### config.mk
export PLATFORM = ihp-sg13g2
export DESIGN_NAME = afe_sample_sequencer
export DESIGN_NICKNAME = d
export VERILOG_FILES = /design/src/rtl/afe_sample_sequencer.sv
export SDC_FILE = /design/constraint.sdc
export NUM_CORES = 1
export LEC_CHECK = 0
export ABC_AREA = 1
export BUFFER_PORTS_ARGS = -buffer_cell sg13g2_buf_1
export CAP_MARGIN = 20
export CELL_PAD_IN_SITES_DETAIL_PLACEMENT = 1
export CELL_PAD_IN_SITES_GLOBAL_PLACEMENT = 1
export CORE_MARGIN = 20
export CORE_UTILIZATION = 44
export CTS_BUF_LIST = sg13g2_buf_16
export CTS_CLUSTER_DIAMETER = 150
export DETAILED_ROUTE_END_ITERATION = 6
export PLACE_DENSITY = 0.86
export SLEW_MARGIN = 20
export SYNTH_ARGS = -nofsm -noshare
export SYNTH_HDL_FRONTEND = slang
export SYNTH_SLANG_ARGS = --single-unit
### constraint.sdc
create_clock -name clk_i -period 3.2 [get_ports clk_i]
set_clock_uncertainty 0.15 [all_clocks]
set_input_delay 0.64 -clock clk_i [delete_from_list [all_inputs] [get_ports clk_i]]
set_output_delay 0.64 -clock clk_i [all_outputs]
set_load 0.02 [all_outputs]
### src/rtl/afe_sample_sequencer.sv
//------------------------------------------------------------------------------
// afe_sample_sequencer
//
// Purpose:
//   Upstream feeder for the AFE threshold unit. Each AFE channel owns a
//   one-entry sample buffer. Pending buffers are served round-robin and
//   serialised onto one 32-bit tagged word bus. The valid output is a level
//   pulse with a programmable hold time and gap time. Both are long enough for
//   the consumer to pass valid through a 2-flop synchroniser and then detect
//   its rising edge.
//
// Ports:
//   clk_i           clock
//   rst_i           asynchronous, active-high reset
//   cfg_sel_i       config access select
//   cfg_wr_i        1 = write, 0 = read
//   cfg_addr_i      config register address (only [1:0] is decoded)
//   cfg_wdata_i     config write data
//   cfg_rdata_o     config read data (combinational)
//   smp_vld_i       per-channel single-cycle sample strobe
//   smp_subch_i     per-channel 2-bit subchannel ID
//   smp_data_i      per-channel sample data
//   afe_data_vld_o  level valid towards the threshold unit
//   afe_data_o      tagged sample word {ch, subch, data}
//   ovf_event_o     one-cycle pulse when any channel buffer is overwritten
//
// Register map (cfg_addr_i[1:0]):
//   0  en_mask[NUM_CH-1:0]           RW
//   1  ovf_status[NUM_CH-1:0]        RO, clear-on-read
//   2  hold[7:0], gap[15:8]          RW, values below 3 are stored as 3
//   3  reads 0, writes ignored
//------------------------------------------------------------------------------
module afe_sample_sequencer #(
   parameter int NUM_CH       = 8,
   parameter int W_AFE_DATA   = 16,
   parameter int W_CFG_ADDR   = 10,
   parameter int CH_ID_LSB    = 28,
   parameter int SUBCH_ID_LSB = 26
) (
   input  logic                         clk_i,
   input  logic                         rst_i,
   input  logic                         cfg_sel_i,
   input  logic                         cfg_wr_i,
   input  logic [W_CFG_ADDR-1:0]        cfg_addr_i,
   input  logic [31:0]                  cfg_wdata_i,
   output logic [31:0]                  cfg_rdata_o,
   input  logic [NUM_CH-1:0]            smp_vld_i,
   input  logic [NUM_CH*2-1:0]          smp_subch_i,
   input  logic [NUM_CH*W_AFE_DATA-1:0] smp_data_i,
   output logic                         afe_data_vld_o,
   output logic [31:0]                  afe_data_o,
   output logic                         ovf_event_o
);

   // Buffer entry layout: {subch[1:0], data[W_AFE_DATA-1:0]}
   localparam int W_ENT = W_AFE_DATA + 2;

   localparam logic [1:0] ADDR_EN_MASK = 2'd0;
   localparam logic [1:0] ADDR_OVF     = 2'd1;
   localparam logic [1:0] ADDR_TIMING  = 2'd2;

   localparam logic [1:0] S_IDLE  = 2'd0;
   localparam logic [1:0] S_DRIVE = 2'd1;
   localparam logic [1:0] S_GAP   = 2'd2;

   localparam logic [7:0] MIN_PHASE = 8'd3;

   // ---------------------------------------------------------------------------
   // State
   // ---------------------------------------------------------------------------
   logic [NUM_CH-1:0] r_en_mask;
   logic [NUM_CH-1:0] r_ovf_status;
   logic [7:0]        r_hold;
   logic [7:0]        r_gap;
   logic [NUM_CH-1:0] r_pend;
   logic [W_ENT-1:0]  r_buf [NUM_CH];
   logic [3:0]        r_ptr;
   logic [1:0]        r_state;
   logic [7:0]        r_cnt;
   logic              r_vld;
   logic [31:0]       r_word;
   logic              r_ovf_evt;

   // ---------------------------------------------------------------------------
   // Config decode
   // ---------------------------------------------------------------------------
   logic              w_wr_en;
   logic              w_rd_en;
   logic [1:0]        w_reg;
   logic              w_wr_mask;
   logic              w_wr_timing;
   logic              w_rd_clr;
   logic [NUM_CH-1:0] w_mask_nxt;
   logic              w_unused;

   assign w_wr_en     = cfg_sel_i &  cfg_wr_i;
   assign w_rd_en     = cfg_sel_i & ~cfg_wr_i;
   assign w_reg       = cfg_addr_i[1:0];
   assign w_wr_mask   = w_wr_en && (w_reg == ADDR_EN_MASK);
   assign w_wr_timing = w_wr_en && (w_reg == ADDR_TIMING);
   assign w_rd_clr    = w_rd_en && (w_reg == ADDR_OVF);

   // The mask as it will be after this cycle; a channel being disabled right
   // now must lose its pending entry in the same cycle.
   assign w_mask_nxt = w_wr_mask ? cfg_wdata_i[NUM_CH-1:0] : r_en_mask;

   // Upper address bits and write-data bits beyond the widest field are
   // deliberately ignored.
   assign w_unused = ^{cfg_addr_i[W_CFG_ADDR-1:2], cfg_wdata_i[31:16]};

   function automatic logic [7:0] clamp_phase(input logic [7:0] v);
      return (v < MIN_PHASE) ? MIN_PHASE : v;
   endfunction

   // NOTE: every variable assigned in an always_comb gets a default first, so
   // no path can leave it holding its old value and infer a latch.
   always_comb begin
      cfg_rdata_o = '0;
      if (w_rd_en) begin
         case (w_reg)
            ADDR_EN_MASK: cfg_rdata_o[NUM_CH-1:0] = r_en_mask;
            ADDR_OVF:     cfg_rdata_o[NUM_CH-1:0] = r_ovf_status;
            ADDR_TIMING:  cfg_rdata_o[15:0]       = {r_gap, r_hold};
            default:      cfg_rdata_o             = '0;
         endcase
      end
   end

   // ---------------------------------------------------------------------------
   // Round-robin arbiter (IDLE only)
   // Rotate the pending vector so that bit 0 is the channel at ptr. The lowest
   // set bit of the rotated vector is then the winner's offset from ptr.
   // ---------------------------------------------------------------------------
   logic [2*NUM_CH-1:0] w_pend_dbl;
   logic [NUM_CH-1:0]   w_pend_rot;
   logic                w_rot_hit;
   logic [3:0]          w_rot_ofs;
   logic [4:0]          w_idx_sum;
   logic [3:0]          w_grant_idx;
   logic                w_grant_vld;
   logic [NUM_CH-1:0]   w_grant_oh;
   logic [3:0]          w_ptr_nxt;
   logic [W_ENT-1:0]    w_sel_ent;
   logic [31:0]         w_word;

   assign w_pend_dbl = {r_pend, r_pend} >> r_ptr;
   assign w_pend_rot = w_pend_dbl[NUM_CH-1:0];

   always_comb begin
      w_rot_hit = 1'b0;
      w_rot_ofs = '0;
      // Scanning downwards lets the lowest set bit win.
      for (int j = NUM_CH-1; j >= 0; j--) begin
         if (w_pend_rot[j]) begin
            w_rot_hit = 1'b1;
            w_rot_ofs = 4'(j);
         end
      end
   end

   assign w_idx_sum   = {1'b0, r_ptr} + {1'b0, w_rot_ofs};
   assign w_grant_idx = (w_idx_sum >= 5'(NUM_CH)) ? 4'(w_idx_sum - 5'(NUM_CH))
                                                  : w_idx_sum[3:0];
   assign w_grant_vld = (r_state == S_IDLE) && w_rot_hit;
   assign w_ptr_nxt   = (w_grant_idx == 4'(NUM_CH-1)) ? 4'd0 : w_grant_idx + 4'd1;

   always_comb begin
      w_grant_oh = '0;
      w_sel_ent  = '0;
      for (int c = 0; c < NUM_CH; c++) begin
         w_grant_oh[c] = w_grant_vld && (w_grant_idx == 4'(c));
         if (w_grant_oh[c]) begin
            w_sel_ent = r_buf[c];
         end
      end
   end

   always_comb begin
      w_word                        = '0;
      w_word[CH_ID_LSB +: 4]        = w_grant_idx;
      w_word[SUBCH_ID_LSB +: 2]     = w_sel_ent[W_AFE_DATA +: 2];
      w_word[W_AFE_DATA-1:0]        = w_sel_ent[W_AFE_DATA-1:0];
   end

   // ---------------------------------------------------------------------------
   // Capture and overflow
   // A granted channel has its old entry read out this cycle. A simultaneous
   // strobe on that channel therefore refills the buffer and is not an overflow.
   // ---------------------------------------------------------------------------
   logic [NUM_CH-1:0] w_cap;
   logic [NUM_CH-1:0] w_ovf;
   logic [NUM_CH-1:0] w_pend_nxt;

   assign w_cap      = smp_vld_i & r_en_mask;
   assign w_ovf      = w_cap & r_pend & ~w_grant_oh;
   assign w_pend_nxt = ((r_pend & ~w_grant_oh) | w_cap) & w_mask_nxt;

   // NOTE: the sample buffers have no reset; r_pend alone says whether an
   // entry is valid, so clearing r_pend empties every buffer.
   always_ff @(posedge clk_i) begin
      for (int c = 0; c < NUM_CH; c++) begin
         if (w_cap[c]) begin
            r_buf[c] <= {smp_subch_i[2*c +: 2], smp_data_i[W_AFE_DATA*c +: W_AFE_DATA]};
         end
      end
   end

   // NOTE: sequential state uses non-blocking assignments only, so every flop
   // samples the pre-edge values of the others no matter how the blocks are
   // ordered.
   always_ff @(posedge clk_i or posedge rst_i) begin
      if (rst_i) begin
         r_en_mask    <= '1;
         r_ovf_status <= '0;
         r_hold       <= 8'd4;
         r_gap        <= 8'd4;
         r_pend       <= '0;
         r_ovf_evt    <= 1'b0;
      end else begin
         if (w_wr_mask) begin
            r_en_mask <= cfg_wdata_i[NUM_CH-1:0];
         end
         if (w_wr_timing) begin
            r_hold <= clamp_phase(cfg_wdata_i[7:0]);
            r_gap  <= clamp_phase(cfg_wdata_i[15:8]);
         end
         // If a read clears the status in the same cycle as a new overflow,
         // the read returns the old value and the new bit survives.
         r_ovf_status <= (w_rd_clr ? '0 : r_ovf_status) | w_ovf;
         r_pend       <= w_pend_nxt;
         r_ovf_evt    <= |w_ovf;
      end
   end

   // ---------------------------------------------------------------------------
   // Output sequencer
   // IDLE -> DRIVE for hold cycles -> GAP for gap cycles -> IDLE. The phase
   // counter is loaded from the timing register on phase entry. A timing write
   // therefore never stretches or cuts the phase that is already running.
   // ---------------------------------------------------------------------------
   always_ff @(posedge clk_i or posedge rst_i) begin
      if (rst_i) begin
         r_state <= S_IDLE;
         r_cnt   <= '0;
         r_vld   <= 1'b0;
         r_word  <= '0;
         r_ptr   <= '0;
      end else begin
         case (r_state)
            S_IDLE: begin
               if (w_grant_vld) begin
                  r_state <= S_DRIVE;
                  r_cnt   <= r_hold;
                  r_vld   <= 1'b1;
                  r_word  <= w_word;
                  r_ptr   <= w_ptr_nxt;
               end
            end
            S_DRIVE: begin
               if (r_cnt == 8'd1) begin
                  r_state <= S_GAP;
                  r_cnt   <= r_gap;
                  r_vld   <= 1'b0;
               end else begin
                  r_cnt <= r_cnt - 8'd1;
               end
            end
            S_GAP: begin
               if (r_cnt == 8'd1) begin
                  r_state <= S_IDLE;
                  r_cnt   <= '0;
               end else begin
                  r_cnt <= r_cnt - 8'd1;
               end
            end
            default: begin
               r_state <= S_IDLE;
               r_cnt   <= '0;
               r_vld   <= 1'b0;
            end
         endcase
      end
   end

   assign afe_data_vld_o = r_vld;
   assign afe_data_o     = r_word;
   assign ovf_event_o    = r_ovf_evt;

endmodule

Word level (Yosys, flattened, before mapping)
Memory sizes are Yosys's and may differ from the RTL's.
Cells that the tools add are included.
{"block": "word_totals", "output_inout_bits": 66, "rom_bits": 0, "n_memories": 1, "latch_bits": 0, "inputBits": 198, "ram_bits": 144, "elab_cells": 126, "reg_bits": 78}
{"block": "classes", "n_lt_le_gt_ge": 3, "n_reduce_logical": 19, "div": 0, "n_shift": 1, "bitwise_logic": 12, "n_eq_ne": 15, "mux": 60, "add_sub_neg": 4, "mul": 0}
{"name": "r_buf", "words": 8, "width": 18, "read_ports": 8, "rd_ports_with_merged_regs": 0, "wr": 8, "line": "76", "text": "logic [W_ENT-1:0] r_buf [NUM_CH];"}
{"cell": "$mux W18", "n": 8}
{"cell": "$mux W8", "n": 8}
{"cell": "$pmux W8 S3", "n": 2}
{"cell": "$and A8 B8 Y8", "n": 5}
{"cell": "$mux W4", "n": 9}
{"cell": "$mux W1", "n": 26}
{"cell": "$eq A4 B3 Y1 const B", "n": 4}
{"cell": "$lt A8 B2 Y1 const B", "n": 2}
{"cell": "$mux W16", "n": 1}
{"cell": "$or A8 B8 Y8", "n": 2}
{"cell": "$shr A16 B4 Y8", "n": 1}
{"cell": "$logic_and A1 B1 Y1", "n": 12}
{"cell": "$eq A4 B2 Y1 const B", "n": 2}
{"cell": "$eq A8 B1 Y1 const B", "n": 1}
{"cell": "$not A8 Y8", "n": 1}
{"cell": "$reduce_or A8 Y1", "n": 1}
{"cell": "$sub A8 B1 Y8 const B", "n": 1}
{"cell": "$mux W2", "n": 3}
{"cell": "$ne A2 B2 Y1 const B", "n": 3}
{"cell": "$pmux W2 S3", "n": 1}
{"cell": "$reduce_and A3 Y1", "n": 2}
{"cell": "$add A4 B4 Y5", "n": 1}
{"cell": "$ge A5 B4 Y1 const B", "n": 1}
{"cell": "$add A4 B1 Y4 const B", "n": 1}
{"cell": "other kinds (11)", "n": 16}

Longest topological paths before layout
Gate-level depths: netlist of the first run.
{"block": "depth", "ltp_word": 22, "mapped_depth": 24, "ltp_nobuf": 23}

Worst setup path before layout of the first run
OpenSTA, ideal clock, no wires.
{"block": "synth_timing", "path_kind": "input to output", "startpoint": "input cfg_sel_i", "endpoint": "output cfg_rdata_o[3]", "setup_slack_ps": 1104, "t_arrival_ps": 1306, "path_buffers": 1, "required_time_ps": 2410, "path_stages": 6, "cell_sequence": "nor2b_1 inv_1 nor2_1 buf_1 a22oi_1 o21ai_1"}
{"block": "synth_via", "elab_chain_cells": 2}
{"item": "from (decl)", "line": "42", "text": "input logic cfg_sel_i,"}
{"item": "$and A1 B1 Y1", "line": "97", "text": "assign w_rd_en = cfg_sel_i & ~cfg_wr_i;"}
{"item": "$mux W16", "line": "119", "text": "if (w_rd_en) begin"}
{"item": "to (decl)", "line": "46", "text": "output logic [31:0] cfg_rdata_o,"}
No other way between the ends.

Worst setup path after layout of the first run
{"block": "layout_timing", "startpoint": "register r_ptr[0]", "endpoint": "register r_word[13], in the netlist afe_data_o[13]"}
{"block": "layout_via", "elab_chain_cells": 22, "elab_cells_between_ends": 47, "cone_classes": "add/sub (2); order compare (1); eq/ne (7); shift (1); mux (25); reduce/logical (11)"}
{"item": "from (decl)", "line": "77", "text": "logic [3:0] r_ptr;"}
{"item": "from (signal assigned)", "line": "256", "text": "r_ptr <= w_ptr_nxt;"}
{"item": "$shr A16 B4 Y8", "line": "146", "text": "assign w_pend_dbl = {r_pend, r_pend} >> r_ptr;"}
{"item": "$mux W3", "line": "154", "text": "if (w_pend_rot[j]) begin"}
{"item": "$mux W4 (7 in series)", "line": "154"}
{"item": "$add A4 B4 Y5", "line": "161", "text": "assign w_idx_sum = {1'b0, r_ptr} + {1'b0, w_rot_ofs};"}
{"item": "$sub A4 B4 Y4 or $ge A5 B4 Y1 (tied branches)", "line": "162", "text": "assign w_grant_idx = (w_idx_sum >= 5'(NUM_CH)) ? 4'(w_idx_sum - 5'(NUM_CH))"}
{"item": "$mux W4", "line": "162"}
{"item": "$logic_not A4 Y1", "line": "171", "text": "w_grant_oh[c] = w_grant_vld && (w_grant_idx == 4'(c));"}
{"item": "$logic_and A1 B1 Y1", "line": "171"}
{"item": "$mux W18 (8 in series)", "line": "172", "text": "if (w_grant_oh[c]) begin"}
{"item": "to (signal assigned)", "line": "255", "text": "r_word <= w_word;"}
{"item": "to (decl)", "line": "81", "text": "logic [31:0] r_word;"}
Several ways; a longest one is shown, not always the timed one.
A chain may end at the register's enable or synchronous reset.

==> results of run 1 <==
metal layers:
metal / vias to the layer above / track usage
Metal1: 4605 / -
Metal2: 4191 / 0.260
Metal3: 175 / 0.152
Metal4: 2 / 0.000202
Metal5: - / 0
power breakdown:
part / internal (mW) / switching, mW / total, mW
Combinational: 1.17 / 2.02 / 3.18
Clock: 1.50 / 0.809 / 2.31
Sequential: 4.73 / 0.315 / 5.05
Total: 7.40 / 3.14 / 10.5
kinds of logic (layout without fill, tap and decap cells):
kind of cell	after synthesis	after routing	share of synthesized area
AND/OR/NAND/NOR	494	494	0.211
AO/OA/AOI/OAI	127	127	0.0603
multiplexers	122	122	0.111
buffers and inverters	174	420	0.0750
XOR/XNOR	6	6	0.00435
flip-flops	220	220	0.538
other	2	171	0.000725
registers in the layout, indices dropped and copies added, names as in the netlist:
name            flops
afe_data_o         21
afe_data_vld_o      1
ovf_event_o         1
r_buf             144
r_cnt               8
r_en_mask           8
r_gap               8
r_hold              8
r_ovf_status        8
r_pend              8
r_ptr               3
r_state             2
cell type report:
class,count,area (um^2)
tie cells,171,1240
flip-flops and latches,220,10800
fillers,2988,20400
multi-input cells,749,7730
repair buffers,292,2120
inverters,94,530
clock inverters,1,10.9
clock buffers,33,1500
cells in the final DEF, fill, tap and decap left out, types with 3 or more instances in the layout:
| cell type | instances |
|---|---|
| buf_1 | 290 |
| dfrbpq_1 | 220 |
| nand2_1 | 156 |
| tiehi | 144 |
| mux2_1 | 122 |
| nand3_1 | 110 |
| inv_1 | 88 |
| nor2_1 | 74 |
| nor2b_1 | 69 |
| o21ai_1 | 59 |
| a21oi_1 | 45 |
| buf_16 | 33 |
| tielo | 27 |
| nand2_2 | 24 |
| nor3_1 | 23 |
| a22oi_1 | 16 |
| nor2_2 | 9 |
| nand3b_1 | 7 |
| nor3_2 | 7 |
| a21o_1 | 6 |
| and2_1 | 5 |
| xnor2_1 | 5 |
| inv_2 | 4 |
| inv_4 | 3 |
| nor4_1 | 3 |
through the flow:
stage / worst slack, ps / instances
floorplan: 881 / 1314
global placement: 443 / 1526
detailed placement: 354 / 1526
CTS: 345 / 1560
global route: 76.8 / 1560
finish: 319 / 1560
synthesized netlist by cell type, types with 16 or more instances:
master | instances | area, um^2
a22oi_1 | 16 | 174
nor2_1 | 74 | 537
a21oi_1 | 45 | 408
buf_1 | 57 | 414
nand2_2 | 24 | 261
nand2_1 | 156 | 1130
nor2b_1 | 69 | 626
nor3_1 | 23 | 209
mux2_1 | 122 | 2210
inv_1 | 88 | 479
dfrbpq_1 | 220 | 10800
o21ai_1 | 59 | 535
nand3_1 | 110 | 998
how the worst min path moves through the flow:
| stage | start | to | slack, ps |
|---|---|---|---|
| after floorplan | r_gap[4] | r_gap[4] | 120 |
| after global placement | r_gap[4] | r_gap[4] | 130 |
| after detailed placement | r_gap[4] | r_gap[4] | 130 |
| after CTS | r_gap[4] | r_gap[4] | 140 |
| after global routing | r_buf[0][52] | r_buf[0][52] | 160 |
| final | afe_data_vld_o | afe_data_vld_o | 140 |
worst min-delay path: stages, from the launching register on:
cell	delay, ps
dfrbpq_1	170
o21ai_1	40
nand2_1	40
==> run metrics, run 1 <==
critical-path maximum fanout=8; Final TNS setup=0 ps; Fmax achieved=0.347 GHz; total track usage=0.100; CP arrival=2850 ps; Initial Util=0.452; Synth warnings=1; worst path bufs/invs=2; root buf cell=buf_16; Final Util=0.540; register area share after synthesis=0.538; slowest CP cell=nand2_1; Metal3 Wirelength=about 21 mm; DR top layer=Metal5; DRT Wirelength=49.8 mm; #FFs+latches synth=220; Metal2 WL=27.4 mm; Initial DRC Count=528; CTS tree=built; Worst setup EP type=register; die height=253 um; Least-Margin Pin Slew=374 ps; die width=approximately 250 um; PortBufs=212; CP startpoint kind=register; ys flop type=dfrbpq_1; LEAKAGE=about 1300 nW; CP top delay family=simple AND/OR/NAND/NOR gates; PwrDens=between 400 and 500 mW/mm^2; Crit path top cell by count=nand2_1; Final period util=0.900; via count=8973; count of different cell masters after synthesis=35; critical-path cell list=buf_1 -> nand2_1 -> nand3_1 -> nand2_1 -> nand2_1 -> nand2_1 -> nand2_1 -> nand2_1 -> nand2_2 -> nand2_2 -> xnor2_1 -> nand3_1 -> nand3_1 -> nand2_1 -> nand2_2 -> buf_1 -> nor2_1 -> nor2_1 -> nor2b_1 -> nand3_1; Netlist Area Pre-Place=between 0.02 and 0.025 mm^2; relative slew slack=0.851; share of layout cells above drive strength 1=0.0545; routed vias/inst=5.75; placed inst area=0.0224 mm^2; Hold Crit Class=reg -> reg; vias in the first global route=9637; Crit path largest cell delay=300 ps; min Tclk post-route=2880 ps; deepest clock path buffer count=3; worst reg2reg path depth=20; std cell rows=55; Num CTS Buffers=33; die area=0.0642 mm^2; area delta synth->final=19.4%; CP startpoint=r_ptr[0]; outcome=completed; diode count=0; Post-DP HPWL=slightly above 40 mm; reported max-cap violation count=0; Worst-Skew Late Latency=250 ps; Hold WS=around 140 ps; crit path capture=afe_data_o[13]; worst flop-to-flop path endpoint=afe_data_o[13]; # nets final=1759; Placer Congestion=0.560; peak supply drop=10700 uV; R2R setup slack=320 ps; Core ar.=0.0443 mm^2; synthesized area per cell=17.5 um^2; clk slew on worst S/H paths=30 ps; H-Tree Depth=2; RSZ-0062 raised after global routing=false; Resized Gates After CTS=0; GR Overflow Total=0; hold buffers post-CTS=0; critical path data required time=3170 ps; Avg WL per Cell=31.9 um; Final Slew Violations=0; CTS sink cnt=220; endpoints failing hold=0; fin area=about 0.024 mm^2; initial antenna violation count=0; cells after synthesis=1145; Min-Delay Path Depth=2; first-pass GRT wire length=73.6 mm; WL Metal4=1.22 mm; Critical Path Stages=20; kind of critical path=reg -> reg; antenna-violating nets left=0; Pre-antenna DRT Iters=5; n_taps=0; FF-to-FF Start=r_ptr[0]; # IOs=264; pins over their fanout limit=0; # DRC=0; Post-CTS Repair Setup Buffers=0; largest net degree at the start of global routing=9; Total Power=10.5 mW; Final setup viols=0
Power figures use the tool's default switching activity.
==> run 2, diff against run 1 <==
- ABC_AREA: 1 -> default
- PLACE_DENSITY: 0.86 -> 0.85
==> run 2 against run 1 <==
Effect of this change: worst hold slack lost 5.4 ps; synthesized cell count shrank 11%; via count shrank 0.69%; sequential share of layout area shrank 0.99 points; utilization shrank 0.14 points; routed wire length grew 3.2%; clock power is essentially flat; critical path depth shrank 5; largest power group unchanged; highest routed layer is now Metal4.
==> run metrics, run 2 <==
commonest non-fill, non-tap cell in the layout=buf_1 (unchanged); DRT Wirelength=51.4 mm (was 49.8 mm); Fmax achieved=0.330 GHz (was 0.347 GHz); count of different cell masters after synthesis=35 (unchanged); area delta synth->final=20.3% (was 19.4%); die area=0.0650 mm^2 (was 0.0642 mm^2); Final TNS setup=0 ps (unchanged); total track usage=0.102 (was 0.100); clk slew on worst S/H paths=20 ps (was 30 ps); Synth top area share=0.530 (was 0.538); std cell rows=56 (was 55); antenna-violating nets left=0 (unchanged); cells after synthesis=1014 (was 1145); largest reg by FF count=r_buf (unchanged); Final Worst Setup Slack=170 ps (was 319 ps); diode count=0 (unchanged); number of flip-flops under the largest register name=144 (unchanged); H-Tree Depth=2 (unchanged); critical path data required time=3160 ps (was 3170 ps); Synth warnings=1 (unchanged); switch share=0.270 (was 0.298); GR Overflow Total=0 (unchanged); register area share after synthesis=0.530 (was 0.538); relative slew slack=0.763 (was 0.851); endpoints failing hold=0 (unchanged); first-pass GRT wire length=75.5 mm (was 73.6 mm); outcome=completed (unchanged); die width=255 um (was 253 um); kind of critical path=reg -> reg (unchanged); ys flop type=dfrbpq_1 (unchanged); commonest cells after routing, fill and taps aside=301 x buf_1, 226 x mux2_1, 220 x dfrbpq_1 (was 290 x buf_1, 220 x dfrbpq_1, 156 x nand2_1); Final period util=0.947 (was 0.900); CTS tree=built (unchanged); Initial DRC Count=630 (was 528); DP Worst Slack=103 ps (was 354 ps); Pre-antenna DRT Iters=5 (unchanged); CP arrival=2990 ps (was 2850 ps); Least-Margin Pin Slew=595 ps (was 374 ps); critical-path maximum fanout=8 (unchanged); Sw Pwr=2.86 mW (was 3.14 mW); # nets final=1622 (was 1759); Internal Power=7.71 mW (was 7.40 mW); Initial Util=0.447 (was 0.452); Final Slew Violations=0 (unchanged); largest net degree at the start of global routing=9 (unchanged); top cells by area, synth=dfrbpq_1 53%, mux2_1 20%, a22oi_1 3.1% (was dfrbpq_1 54%, mux2_1 11%, nand2_1 5.7%); Worst-Skew Late Latency=250 ps (about the same); #FFs+latches synth=220 (unchanged); PortBufs=212 (unchanged); placed insts=1386 (was 1526); CTS sink cnt=220 (unchanged); Final setup viols=0 (unchanged); routed vias/inst=6.26 (was 5.75); min Tclk post-route=3030 ps (was 2880 ps); Layout Cells excl Fill=1423 (was 1560); CP startpoint kind=register (unchanged); pins over their fanout limit=0 (unchanged); LEAKAGE=1320 nW (was 1260 nW); Netlist Area Pre-Place=0.0203 mm^2 (was 0.0200 mm^2); initial antenna violation count=0 (unchanged); Avg WL per Cell=36.1 um (was 31.9 um); most frequent cell after synthesis=mux2_1 (was dfrbpq_1); commonest cells in the netlist=226 x mux2_1, 220 x dfrbpq_1, 75 x buf_1, 58 x a22oi_1, 54 x nor2_1 (was 220 x dfrbpq_1, 156 x nand2_1, 122 x mux2_1, 110 x nand3_1, 88 x inv_1); Hold Crit Class=reg -> reg (unchanged); RSZ-0062 raised after global routing=false (unchanged); root buf cell=buf_16 (unchanged); peak supply drop=18200 uV (was 10700 uV); area leader, netlist=dfrbpq_1 (unchanged); Post-DP HPWL=41.0 mm (was 40.9 mm); Num CTS Buffers=33 (unchanged); PwrDens=432 mW/mm^2 (was 441 mW/mm^2); # IOs=264 (unchanged); Reg power frac=0.468 (was 0.479); share of layout cells above drive strength 1=0.0365 (was 0.0545); reported max-cap violation count=0 (unchanged); vias in the first global route=9446 (was 9637); Worst setup EP type=register (unchanged); via count=8911 (was 8973); Clk pwr share=0.219 (about the same); Placer Congestion=0.556 (was 0.560); Hold WS=136 ps (was 141 ps); deepest clock path buffer count=3 (unchanged); synthesized area per cell=20.0 um^2 (was 17.5 um^2); Logic pwr share=0.313 (was 0.302); Core ar.=0.0454 mm^2 (was 0.0443 mm^2); n_taps=0 (unchanged); die height=255 um (was 253 um); # DRC=0 (unchanged)
run 2: changes by cell type after synthesis, moves of 13 or more:
| cell | delta |
|---|---|
| nand3_1 | -94 |
| nor2_1 | -20 |
| a22oi_1 | +42 |
| nand2b_1 | +23 |
| mux2_1 | +104 |
| nand2_2 | -24 |
| nor2b_1 | -59 |
| a21o_1 | +13 |
| o21ai_1 | -17 |
| buf_1 | +18 |
| buf_2 | +21 |
| inv_1 | -50 |
| a221oi_1 | +22 |
| nand2_1 | -108 |
run 2: metrics by stage:
step,utilization,power [mW],instance area [um^2]
final,0.538,10.6,24400
after global routing,0.538,11.0,24400
after CTS,0.537,10.5,24400
after detailed placement,0.504,8.18,22900
after global placement,0.504,8.04,22900
after floorplan,-,7.38,21500
run 2: logic make-up (layout without fill, tap and decap cells):
| kind of cell | after synthesis | in the layout | synth area share |
|---|---|---|---|
| DFF | 220 | 220 | 0.530 |
| buffers and inverters | 145 | 385 | 0.0550 |
| xor gates and xnor gates | 6 | 6 | 0.00429 |
| muxes | 233 | 233 | 0.215 |
| and+or+nand+nor | 228 | 228 | 0.0997 |
| other | 2 | 171 | 0.000714 |
| AOI/OAI and AO/OA | 180 | 180 | 0.0950 |
run 2: area by class of cell:
type / count / area (um^2)
Fill cell: 2919 / 21000
Tie cell: 171 / 1240
Inverter: 38 / 207
Clock buffer: 33 / 1500
Multi-Input combinational cell: 647 / 8420
Clock inverter: 1 / 10.9
Timing Repair Buffer: 313 / 2290
Sequential cell: 220 / 10800
run 2: final timing paths:
path	from	to	slack, ps	cells after the start
setup / recovery	r_ptr[1]	afe_data_o[5]	170	15
hold / removal	afe_data_o[28]	afe_data_o[28]	140	2
setup reg to reg	r_ptr[1]	afe_data_o[5]	170	15
hold reg to reg	afe_data_o[28]	afe_data_o[28]	140	2
max in group asynchronous	rst_i	afe_data_o[12]	1560	5
min in group asynchronous	rst_i	r_ovf_status[2]	570	2
run 2: power by group through the flow:
stage          Clock [mW]  Sequential [mW]  Combinational, mW
6_report             2.31             4.95               3.31
5_1_grt              2.41             5.01               3.57
4_1_cts              2.32             4.95               3.25
3_5_place_dp            0             4.97               3.21
3_3_place_gp            0             4.94               3.10
2_1_floorplan           0             4.87               2.51
run 2: timing repair:
| item | in CTS | in global routing |
|---|---|---|
| hold buffers | 0 | 0 |
| endpoints found under the hold margin | 0 | 0 |
| setup buffers | 0 | 3 |
| endpoints found under the setup margin | 0 | 19 |
| gates resized for setup | 0 | 3 |
run 2: worst max-delay path, cell delays in order, from the launching register on:
cell and delay, ps:
dfrbpq_1 260, buf_2 200, mux2_1 200, buf_1 160, nor2_1 100, a21oi_1 100, or3_1 170, a221oi_1 260
or4_1 170, a21oi_1 80, nor2_1 140, buf_2 170, buf_1 210, mux2_1 210, a221oi_1 210, a22oi_1 100
run 2: layer usage:
layer / vias up / share of wire / GRT usage / wire length, um
Metal5: - / 0 / 0 / 0
Metal4: 0 / 0.037 / 0.00509 / 1890
Metal3: 219 / 0.42 / 0.150 / 21500
Metal2: 4270 / 0.55 / 0.267 / 28000
Metal1: 4422 / - / - / -
==> run 3, diff against run 2 <==
- BUFFER_PORTS_ARGS: -buffer_cell sg13g2_buf_1 -> default
- DONT_BUFFER_PORTS: default -> 1
- PLACE_DENSITY: 0.85 -> 0.76
==> run 3 against run 2 <==
Effect of this change: via count decreased by 13%; final area decreased by 6.5%; worst hold slack improved by 13 ps; largest power group unchanged; largest cell class unchanged; total power decreased by 1.9%; global-route usage decreased by 0.69 points; clock power about the same.
==> run metrics, run 3 (synthesis results as in run 2) <==
outcome=completed (unchanged); hold buffers post-CTS=0 (unchanged); worst reg2reg path depth=12 (was 15); Hold EP=r_ovf_status[7] (was afe_data_o[28]); deepest clock path buffer count=3 (unchanged); vias in the first global route=8358 (was 9446); FF-to-FF Start=r_ptr[1] (unchanged); GR Overflow Total=0 (unchanged); routed vias/inst=6.47 (was 6.26); Least-Margin Pin Slew=693 ps (was 595 ps); R2R setup slack=170 ps (about the same); RSZ-0062 raised after global routing=false (unchanged); worst flop-to-flop path endpoint=afe_data_o[15] (was afe_data_o[5]); Min-Delay Path Depth=2 (unchanged); n_taps=0 (unchanged); Crit path top cell by count=buf_1; share of layout cells above drive strength 1=0.0398 (was 0.0365); CTS tree=built (unchanged); # nets final=1404 (was 1622); peak supply drop=7030 uV (was 18200 uV); critical path data required time=3160 ps (about the same); relative slew slack=0.724 (was 0.763); # DRC=0 (unchanged); die area=0.0650 mm^2 (unchanged); largest net degree at the start of global routing=9 (unchanged); Worst-Skew Late Latency=250 ps (about the same); CTS sink cnt=220 (unchanged); Fmax achieved=0.330 GHz (about the same); H-Tree Depth=2 (unchanged); Num CTS Buffers=33 (unchanged); Worst setup EP type=register (unchanged); LEAKAGE=1450 nW (was 1320 nW); Crit path largest cell delay=320 ps (was 260 ps); Core ar.=0.0454 mm^2 (unchanged); slowest CP cell=o21ai_1 (was dfrbpq_1); DRT Wirelength=48.5 mm (was 51.4 mm); min Tclk post-route=3030 ps (about the same); Resized Gates After CTS=0 (unchanged); Final TNS setup=0 ps (unchanged); Final period util=0.947 (about the same); Final Slew Violations=0 (unchanged); pins over their fanout limit=0 (unchanged); Total Power=10.4 mW (was 10.6 mW); total track usage=0.0954 (was 0.102); critical-path cell list=buf_1 -> mux2_1 -> mux2_1 -> or2_1 -> a21o_1 -> o21ai_1 -> nand2_1 -> nor3_2 -> buf_1 -> buf_1 -> a22oi_1 -> a22oi_1 (was buf_2 -> mux2_1 -> buf_1 -> nor2_1 -> a21oi_1 -> or3_1 -> a221oi_1 -> or4_1 -> a21oi_1 -> nor2_1 -> buf_2 -> buf_1 -> mux2_1 -> a221oi_1 -> a22oi_1); via count=7793 (was 8911); Initial Util=0.447 (unchanged); initial antenna violation count=0 (unchanged); critical-path maximum fanout=7 (was 8); Hold Crit Class=reg -> reg (unchanged); root buf cell=buf_16 (unchanged); commonest non-fill, non-tap cell in the layout=mux2_1 (was buf_1); CP arrival=2990 ps (about the same); endpoints failing hold=0 (unchanged); Placer Congestion=0.554 (was 0.556); largest reg by FF count=r_buf (unchanged); CP startpoint kind=register (unchanged); PwrDens=454 mW/mm^2 (was 432 mW/mm^2); Post-DP HPWL=39.2 mm (was 41.0 mm); hold_sp=r_ovf_status[7] (was afe_data_o[28]); die width=255 um (unchanged); PortBufs=0 (was 212); antenna-violating nets left=0 (unchanged); clk slew on worst S/H paths=30 ps (was 20 ps); Post-CTS Repair Setup Buffers=0 (unchanged); commonest cells after routing, fill and taps aside=226 x mux2_1, 220 x dfrbpq_1, 144 x tiehi (was 301 x buf_1, 226 x mux2_1, 220 x dfrbpq_1); # IOs=264 (unchanged); area delta synth->final=12.5% (was 20.3%); diode count=0 (unchanged); Pre-antenna DRT Iters=4 (was 5); number of flip-flops under the largest register name=144 (unchanged); die height=255 um (unchanged); reported max-cap violation count=0 (unchanged); first-pass GRT wire length=69.2 mm (was 75.5 mm); Final setup viols=0 (unchanged); Initial DRC Count=410 (was 630); kind of critical path=reg -> reg (unchanged); Avg WL per Cell=40.2 um (was 36.1 um); std cell rows=56 (unchanged)
run 3: cell count changes in the layout (fill, tap and decap cells not counted):
cell	change
buf_2	-4
buf_1	-215
buf_4	+1
nand2_1	+1
nand2_2	-1
run 3: routing by layer:
layer | routed length, um | track usage | up-vias | part of all wire
Metal2 | 26200 | 0.240 | 3692 | 0.54
Metal1 | - | - | 3985 | -
Metal4 | 759 | 0 | 2 | 0.016
Metal3 | 21500 | 0.151 | 114 | 0.44
Metal5 | 46 | 0 | - | 0.00095
run 3: worst max-delay path by stage:
stage                           to      from  depth (start not counted)  slack [ps]
floorplan            afe_data_o[0]     rst_i                          1         880
global placement    afe_data_o[26]  r_ptr[1]                         14         320
detailed placement  afe_data_o[15]  r_ptr[1]                         12         220
CTS                 afe_data_o[26]  r_ptr[1]                         14         240
global route           ovf_event_o  r_ptr[1]                         12          10
finish              afe_data_o[15]  r_ptr[1]                         12         170
run 3: critical path: cells and delay by family, from the launching register on:
family | cells | cell delay, ps
AND/OR/NAND/NOR | 3 | 560
AO/OA/AOI/OAI | 4 | 820
buffers and inverters | 3 | 650
multiplexers | 2 | 410
flip-flops | 1 | 290
run 3: final cells by class:
cell class	count	area [um^2]
clock buffers	33	1500
inverters	38	207
multi-input cells	647	8410
tie cells	171	1240
repair buffers	95	711
flip-flops and latches	220	10800
fillers	2851	22600
clock inverters	1	10.9
run 3: where the power goes:
group / internal [mW] / switching, mW
clock network: 1.50 / 0.790
registers: 4.61 / 0.441
logic: 1.51 / 1.51
total: 7.62 / 2.74
run 3: stage by stage:
step	util	hold WS [ps]	setup slack (ps)	area [um^2]	std cells
3_5_place_dp	0.470	138	216	21300	1171
4_1_cts	0.503	146	236	22900	1205
6_report	0.503	149	169	22900	1205
5_1_grt	0.503	170	14.7	22900	1205
2_1_floorplan	-	114	881	21500	1183
3_3_place_gp	0.470	133	316	21300	1171
